--- config.mk ---
export PLATFORM = asap7
export DESIGN_NAME = rng
export DESIGN_NICKNAME = d
export VERILOG_FILES = /design/src/rtl/rng.sv
export SDC_FILE = /design/constraint.sdc
export NUM_CORES = 1
export LEC_CHECK = 0
export ABC_AREA = 1
export BUFFER_PORTS_ARGS = -buffer_cell BUFx2_ASAP7_75t_R
export CORE_ASPECT_RATIO = 0.7
export CORE_UTILIZATION = 39
export CORNER = BC
export CTS_CLUSTER_DIAMETER = 8
export DETAILED_ROUTE_END_ITERATION = 10
export SKIP_CTS_REPAIR_TIMING = 1
export SLEW_MARGIN = 20
export SYNTH_ARGS = -nofsm -noshare
export SYNTH_HDL_FRONTEND = slang
export SYNTH_SLANG_ARGS = --single-unit
--- constraint.sdc ---
# times in ps, capacitances in fF
create_clock -name clk -period 200 [get_ports clk]
set_clock_uncertainty 15 [all_clocks]
set_input_delay 30 -clock clk [delete_from_list [all_inputs] [get_ports clk]]
set_output_delay 30 -clock clk [all_outputs]
set_load 5 [all_outputs]
--- src/rtl/rng.sv ---
// ---------------------------------------------------------------------------
// rng -- free-running 32-bit pseudo-random number generator
//
// Combines a 43-bit Fibonacci LFSR (taps 42, 41, 20, 1) with a 37-bit hybrid
// rule-90/150 cellular automaton (rule 150 on cell 27 only, cyclic
// boundaries). Each clock either reloads both registers from a seed or steps
// them. The output word is the XOR of the LFSR's low 32 bits with the CASR's
// high 32 bits.
//
// Ports:
//   clk         system clock, rising edge
//   reset       asynchronous active-low reset (lfsr = 1, casr = 1)
//   loadseed_i  load seed_i on the next rising edge instead of stepping
//   seed_i      32-bit seed; zero is replaced by 1 to avoid lock-up
//   number_o    current random word, combinational from the registers
// ---------------------------------------------------------------------------
module rng (
    input  logic        clk,
    input  logic        reset,
    input  logic        loadseed_i,
    input  logic [31:0] seed_i,
    output logic [31:0] number_o
);

    localparam int LFSR_W     = 43;
    localparam int CASR_W     = 37;
    // The single rule-150 cell that breaks the symmetry of a pure rule-90 ring.
    localparam int CA150_CELL = 27;

    logic [LFSR_W-1:0] lfsr;
    logic [CASR_W-1:0] casr;
    logic [LFSR_W-1:0] lfsr_step;
    logic [CASR_W-1:0] casr_step;
    logic [LFSR_W-1:0] lfsr_seed;
    logic [CASR_W-1:0] casr_seed;
    logic              lfsr_fb;
    logic              seed_is_zero;

    // Next-state values for both the step and the load paths.
    // NOTE: every always_comb output gets a value at the top of the block so
    // no path leaves it unassigned and no latch is inferred.
    always_comb begin
        lfsr_fb      = 1'b0;
        lfsr_step    = '0;
        casr_step    = '0;
        lfsr_seed    = '0;
        casr_seed    = '0;
        seed_is_zero = 1'b0;

        lfsr_fb   = lfsr[42] ^ lfsr[41] ^ lfsr[20] ^ lfsr[1];
        lfsr_step = {lfsr[LFSR_W-2:0], lfsr_fb};

        // Rule 90 on a ring: rotate-left supplies casr[i-1] (cell 0 sees cell
        // 36), rotate-right supplies casr[i+1] (cell 36 sees cell 0).
        casr_step = {casr[CASR_W-2:0], casr[CASR_W-1]} ^
                    {casr[0], casr[CASR_W-1:1]};
        // Rule 150 additionally folds in the cell's own value.
        casr_step[CA150_CELL] = casr_step[CA150_CELL] ^ casr[CA150_CELL];

        // A zero seed would freeze both generators at zero forever, so it
        // behaves exactly like reset instead.
        seed_is_zero = (seed_i == 32'h0);
        if (seed_is_zero) begin
            lfsr_seed = LFSR_W'(1);
            casr_seed = CASR_W'(1);
        end else begin
            lfsr_seed = {11'b0, seed_i};
            casr_seed = {5'b0, seed_i};
        end
    end

    // Reset has priority over load, load over step; a load cycle never steps.
    // NOTE: state registers use non-blocking assignments so every register
    // samples the pre-edge values of the others, independent of block order.
    always_ff @(posedge clk or negedge reset) begin
        if (!reset) begin
            lfsr <= LFSR_W'(1);
            casr <= CASR_W'(1);
        end else if (loadseed_i) begin
            lfsr <= lfsr_seed;
            casr <= casr_seed;
        end else begin
            lfsr <= lfsr_step;
            casr <= casr_step;
        end
    end

    assign number_o = lfsr[31:0] ^ casr[CASR_W-1:5];

endmodule

-- Yosys cells after proc, flatten, opt, wreduce, memory -nomap -nowiden
Cells that the tools add are included.
- muxes and demuxes: 4
- bitwise logic cells: 6
- reductions and logical operators: 1
- operators with widths (kind ; count):
    32-bit 2-to-1 mux ; 2
    43-bit 2-to-1 mux ; 1
    37-bit 2-to-1 mux ; 1
    37-bit XOR ; 1
    32-bit zero test ; 1
    32-bit XOR ; 1
    1-bit XOR ; 4
- register bits: 80
- bits of input ports: 35
- output and inout port bits: 32
- logic and storage cells: 13

-- Logic depth before layout (Yosys ltp)
Gate-level depths: netlist of run 1.
- depth after elaboration: 4
- mapped depth: 6
- depth with buffers taken out: 6

-- Least setup slack after synthesis of run 1
No wires, ideal clock.
- path type: reg-to-reg
- start: register casr[26]
- end: register casr[27]
- setup time: 14.7 ps
- arrival: 107.4 ps
- required time: 170.3 ps
- setup slack: 62.9 ps
- stages on the path, launching flop included: 4
- clock period less this slack: 137.1 ps
- cells stage by stage: DFFASRHQNx1 XOR2x2 XNOR2x2 AO21x1
- longest elaborated chain between the ends: 3
- ends and longest elaborated chain (item ; RTL line ; source):
    from (decl) ; 31 ; logic [CASR_W-1:0] casr;
    from (signal assigned) ; 81 ; casr <= casr_seed;
    from (signal assigned) ; 84 ; casr <= casr_step;
    37-bit XOR ; 55 ; casr_step = {casr[CASR_W-2:0], casr[CASR_W-1]} ^
    1-bit XOR ; 58 ; casr_step[CA150_CELL] = casr_step[CA150_CELL] ^ casr[CA150_CELL];
    37-bit 2-to-1 mux ; 79 ; end else if (loadseed_i) begin
No other way between the ends.

-- Final worst setup path of run 1
- start: register casr[17]
- end: output number_o[12]
- longest elaborated chain between the ends: 1
- ends and longest elaborated chain (item ; RTL line ; source):
    32-bit XOR ; 88 ; assign number_o = lfsr[31:0] ^ casr[CASR_W-1:5];
    to (decl) ; 22 ; output logic [31:0] number_o
No other way between the ends.

==> results_dict.tcl, run 1 <==
set metrics [dict create \
    outcome "complete, no violations" \
    syn_avg_cell_area_um2 0.167 \
    total_power_mw 1.94 \
    crit_arrival_ps 150 \
    grt_max_degree 49 \
    track_usage 0.0652 \
    pwr-share-clk 0.198 \
    p_switching_mw 0.660 \
    drive_gt1_frac 0.474 \
    synth_compound_area_frac 0.118 \
    synthXorXnorAreaFrac 0.183 \
    finalSetupViolCount 0 \
    fp.dieW_um 16.5 \
    p_seq_frac 0.351 \
    synthAdderAreaFrac 0 \
    hold_viol_final 0 \
    path_cells "XOR2x2, BUFx2" \
    maxSlewHeadroom 0.744 \
    r2r-start "lfsr[20]$_DFF_PN0_" \
    synth_seq_cells 80 \
    worst_pin_slew_ps 82.0 \
    cts_buffer_depth 2 \
    critical-path-top-delay-family "flip-flops" \
    ios 67 \
    post-route-util 0.520 \
    r2r_setup_slack_ps 46 \
    remaining_drc_errors 0 \
    start_kind "flip-flop" \
    rr_endpoint "lfsr[0]$_DFF_PN1_" \
    crit_path_end_kind "output port" \
    pwr-share-comb 0.451 \
    path_buf_inv 1 \
    synth_comb_area_leader "XOR/XNOR gates" \
    grt_pass1_vias 3270 \
    wl_per_cell_um 1.69 \
    cts_buffers 9 \
    clkSinkCount 80 \
    slew_viol_final 0 \
    worstPathRequired_ps 155 \
    final.fill_count 763 \
    die_h_um 12.2 \
    yosysMostFrequentCell "DFFASRHQNx1" \
    synth_top_cell_area_share 0.525 \
    critPathKind "flip-flop to output port" \
    stdcell_area_um2 75.1 \
    tritoncts "built" \
    cts.htree.levels 3 \
    period_share 0.973 \
    antenna_cells 0 \
    clock.fmax_mhz 5140 \
    dieArea_um2 201 \
    p_sw_frac 0.341 \
    drt_iter0_drc 68 \
    synthArstFlopShare 1.00 \
    grt_pass1_wl_mm 1.66 \
    period_needed_ps 195 \
    syn_to_final_growth_pct 30.2 \
    synth_warnings 1 \
    ant_nets 0 \
    setup_slack_ps 5.43 \
    min_path_type "input pin to async pin" \
    p_int_mw 1.28 \
    ctsRootBufferMaster "BUFx4" \
    synthFlopType "DFFASRHQNx1" \
    dr_wl_m4_um 82 \
    wl_m3_um 489 \
    placed_cell_area_um2 67.2 \
    clk_pin_slew_ps 18 \
    peakVddDrop_uv 5660 \
    p_leak_nw 38.1 \
    yosys-top-cells-count "80 x DFFASRHQNx1, 65 x XOR2x2, 64 x AO21x1" \
    nNetsFinal 608 \
    clk_latency_ps 48 \
    syn_area_um2 57.7 \
    yosys.area_share.simple 0.121 \
    slowest_delay_ps 54 \
    numPortBuffers 66 \
    cap_violations 0 \
    p_per_area_nw_per_um2 25800 \
    routed_wl_mm 1.10 \
    std_cell_rows 37 \
    wl_m2_um 499 \
    dr_total_vias 3741 \
    drtPass1Iterations 2 \
    hpwl_um 768 \
    start_util 0.399 \
    dp_slack_ps 51.0 \
    gr-total-overflow 0 \
    viasPerCell 5.74 \
    critPathSlowestCell "DFFASRHQNx1" \
    r2r_cells 5 \
    crit_fanout 3 \
    multiInputGateArea_um2 24.4 \
    fin_tns_setup_ps 0 \
    syn_inst 346 \
    coreArea_um2 145 \
    synth.top_cells.by_area "DFFASRHQNx1 53%, XOR2x2 18%, AO21x1 9.7%" \
    seqCellArea_um2 30.3 \
    synth_largest_area_cell "DFFASRHQNx1" \
    gp_congestion 0.532 \
    yosysSeqAreaShare 0.525 \
    ys_types 17 \
]
## stage by stage
| stage | instances | hold WS [ps] |
|---|---|---|
| after floorplan | 425 | -10.8 |
| after global placement | 558 | 18.3 |
| after detailed placement | 558 | 18.2 |
| after CTS | 574 | -36.8 |
| after global routing | 652 | 1.10 |
| final | 652 | 2.16 |
## tightest hold or removal path: cells and delay by family
family	cells	cell delay [ps]
buf+inv	4	58
## worst max-delay path by stage
stage	slack, ps	to	start	cells past startpoint
3_5_place_dp	51	casr[4]$_DFF_PN0_	loadseed_i	4
4_1_cts	-3	number_o[30]	casr[35]$_DFF_PN0_	2
6_report	5	number_o[12]	casr[17]$_DFF_PN0_	2
2_1_floorplan	63	casr[27]$_DFF_PN0_	casr[26]$_DFF_PN0_	3
3_3_place_gp	51	casr[10]$_DFF_PN0_	loadseed_i	4
5_1_grt	-0.1	number_o[31]	casr[36]$_DFF_PN0_	2
## layout by cell type, fill, tap and decap left out
| master | netlist | layout |
|---|---|---|
| AND2x2 | 37 | 37 |
| AO21x1 | 64 | 64 |
| AOI21x1 | 2 | 2 |
| BUFx2 | 2 | 106 |
| BUFx3 | 4 | 42 |
| BUFx4 | 0 | 9 |
| BUFx6f | 5 | 2 |
| BUFx8 | 0 | 2 |
| DFFASRHQNx1 | 80 | 80 |
| INVx1 | 31 | 31 |
| INVx3 | 0 | 3 |
| INVx5 | 0 | 1 |
| INVx6 | 1 | 1 |
| NAND2x1 | 12 | 12 |
| NOR2x1 | 31 | 31 |
| OA21x2 | 5 | 5 |
| OAI21x1 | 4 | 4 |
| TIEHIx1 | 1 | 80 |
| XNOR2x2 | 1 | 1 |
| XOR2x2 | 65 | 65 |
## logic make-up after synthesis
group,after synthesis
other cells,1
xor+xnor,66
flops,80
compound gates,75
buf+inv,44
simple gates,80
## per-layer routing
| metal | part of all wire | up-vias | global-route usage |
|---|---|---|---|
| M7 | 0 | - | 0 |
| M6 | 0 | 0 | 0 |
| M5 | 0.027 | 0 | 0.0185 |
| M4 | 0.074 | 39 | 0.0281 |
| M3 | 0.44 | 183 | 0.114 |
| M2 | 0.45 | 2074 | 0.163 |
| M1 | - | 1445 | - |
## registers in the layout, indices dropped and copies added, names as in the netlist
signal / cells
lfsr: 43
casr: 37
## power by group through the flow
| stage | combinational (mW) | clock (mW) | sequential [mW] |
|---|---|---|---|
| after floorplan | 0.601 | 0 | 0.693 |
| after global placement | 0.739 | 0 | 0.710 |
| after detailed placement | 0.740 | 0 | 0.711 |
| after CTS | 0.744 | 0.390 | 0.698 |
| after global routing | 0.906 | 0.407 | 0.686 |
| final | 0.874 | 0.383 | 0.679 |
## area by class of cell
class | instances | area share
timing repair buffer | 149 | 0.155
tie | 80 | 0.0466
clock inverter | 4 | 0.00427
sequential | 80 | 0.404
clock buffer | 12 | 0.0179
inverter | 32 | 0.0196
multi-input combinational | 221 | 0.325
tap | 74 | 0.0287
Note: power is estimated with default switching activity, not from simulation.
==> run 2: changes to the inputs <==
==> constraint.sdc (replaced) <==
# times in ps, capacitances in fF
create_clock -name clk -period 200 [get_ports clk]
set_clock_uncertainty 15 [all_clocks]
set_input_delay 40 -clock clk [delete_from_list [all_inputs] [get_ports clk]]
set_output_delay 40 -clock clk [all_outputs]
set_load 5 [all_outputs]
==> run 2 against run 1 <==
  * Register-to-register slack hardly changed
  * Die area stayed put
  * Routed wire length is 0.36% lower
  * Core utilization is 0.43 points higher
  * Sequential share of layout area is 0.33 points lower
  * Sequential cell count stayed put
  * First-iteration DRC count is 10% higher
==> results_dict.tcl, run 2 (synthesized netlist as in run 1, its figures left out) <==
set metrics [dict create \
    tritoncts "built" \
    maxSlewHeadroom 0.771 \
    min_path_type "input pin to flip-flop" \
    r2r_setup_slack_ps 45 \
    clkSinkCount 80 \
    remaining_drc_errors 0 \
    antenna_cells 0 \
    coreArea_um2 145 \
    period_needed_ps 199 \
    slew_viol_final 0 \
    p_leak_nw 39.8 \
    critPathSlowestCell "DFFASRHQNx1" \
    syn_to_final_growth_pct 31.2 \
    wl_per_cell_um 1.73 \
    grt_pass1_wl_mm 1.70 \
    clk_pin_slew_ps 19 \
    cts.htree.levels 3 \
    hpwl_um 773 \
    cts_buffer_depth 2 \
    crit_path_end_kind "output port" \
    p_per_area_nw_per_um2 27300 \
    hp-start "seed_i[20]" \
    clock.fmax_mhz 5040 \
    grt_max_degree 44 \
    outcome "complete, no violations" \
    path_cells "XOR2x2, BUFx3" \
    r2r_cells 5 \
    regMostFlops "lfsr" \
    drt_iter0_drc 75 \
    hold_viol_final 0 \
    crit_fanout 4 \
    dieArea_um2 201 \
    rsz0062_at_grt "true" \
    std_cell_rows 37 \
    drtPass1Iterations 3 \
    worst_pin_slew_ps 73.4 \
    critPathKind "flip-flop to output port" \
    numPortBuffers 66 \
    post-route-util 0.524 \
    rr_endpoint "lfsr[0]$_DFF_PN1_" \
    die_h_um 12.2 \
    top_regs "lfsr x43, casr x37" \
    ios 67 \
    routed_wl_mm 1.10 \
    finalSetupViolCount 0 \
    final_cell_mix "80 x DFFASRHQNx1, 80 x TIEHIx1, 66 x BUFx3" \
    clk_latency_ps 47 \
    hold_path_depth 3 \
    crit_arrival_ps 144 \
    cts_buffers 9 \
    stdcell_area_um2 75.8 \
    start_util 0.399 \
    placed_cell_area_um2 67.3 \
    gp_congestion 0.538 \
    slowest_delay_ps 52 \
    worstPathRequired_ps 145 \
    gr-total-overflow 0 \
    drive_gt1_frac 0.456 \
    largest_reg_flops 43 \
    start_kind "flip-flop" \
    r2r-start "lfsr[1]$_DFF_PN0_" \
    viasPerCell 5.80 \
    cap_violations 0 \
    ant_nets 0 \
    peakVddDrop_uv 5800 \
    dr_total_vias 3672 \
    track_usage 0.0658 \
    fp.dieW_um 16.5 \
    ctsRootBufferMaster "BUFx4" \
    holdPathEnd "casr[20]$_DFF_PN0_" \
    grt_pass1_vias 3322 \
    nNetsFinal 590 \
    period_share 0.993 \
]
run 2: layer usage:
| layer | vias up | track usage | wire (um) |
|---|---|---|---|
| M1 | 1408 | - | - |
| M2 | 2037 | 0.167 | 476 |
| M3 | 186 | 0.113 | 490 |
| M4 | 41 | 0.0292 | 102 |
| M5 | 0 | 0.0169 | 28 |
| M6 | 0 | 0 | 0 |
| M7 | - | 0 | 0 |
run 2: how the worst max path moves through the flow:
stage                       startpoint            endpoint
finish              casr[35]$_DFF_PN0_        number_o[30]
CTS                 casr[35]$_DFF_PN0_        number_o[30]
floorplan           casr[36]$_DFF_PN0_        number_o[31]
detailed placement          loadseed_i  casr[16]$_DFF_PN0_
global route        casr[18]$_DFF_PN0_        number_o[13]
global placement            loadseed_i  casr[17]$_DFF_PN0_
run 2: report_power, final:
part	internal [mW]	switching, mW	leakage (nW)
Clock	0.192	0.202	1.33
Sequential	0.587	0.0840	9.10
Combinational	0.620	0.384	29.4
run 2: per-stage QoR:
stage / cells / total power [mW] / TNS (ps) / worst slack (ps) / hold slack, ps
after floorplan: 425 / 1.29 / 0 / 56.7 / -0.792
after global placement: 559 / 1.45 / 0 / 41.6 / 18.3
after detailed placement: 559 / 1.45 / 0 / 40.1 / 18.2
after CTS: 574 / 1.84 / -187 / -11.1 / -23.8
after global routing: 633 / 2.13 / -35.8 / -3.71 / -0.201
final: 633 / 2.07 / 0 / 1.44 / 2.02
run 2: layout make-up:
cell class	count	area, um^2
tie	80	3.50
tap	74	2.16
clock buffer	13	1.53
sequential	80	30.3
fill	751	68.8
clock inverter	2	0.146
inverter	32	1.47
timing repair buffer	131	12.2
multi-input combinational	221	24.4
run 2: worst max-delay path, delay by kind of cell, from the launching register on:
kind,cells,cell delay (ps)
xor gates and xnor gates,1,28
DFF,1,52
buffers and inverters,1,16
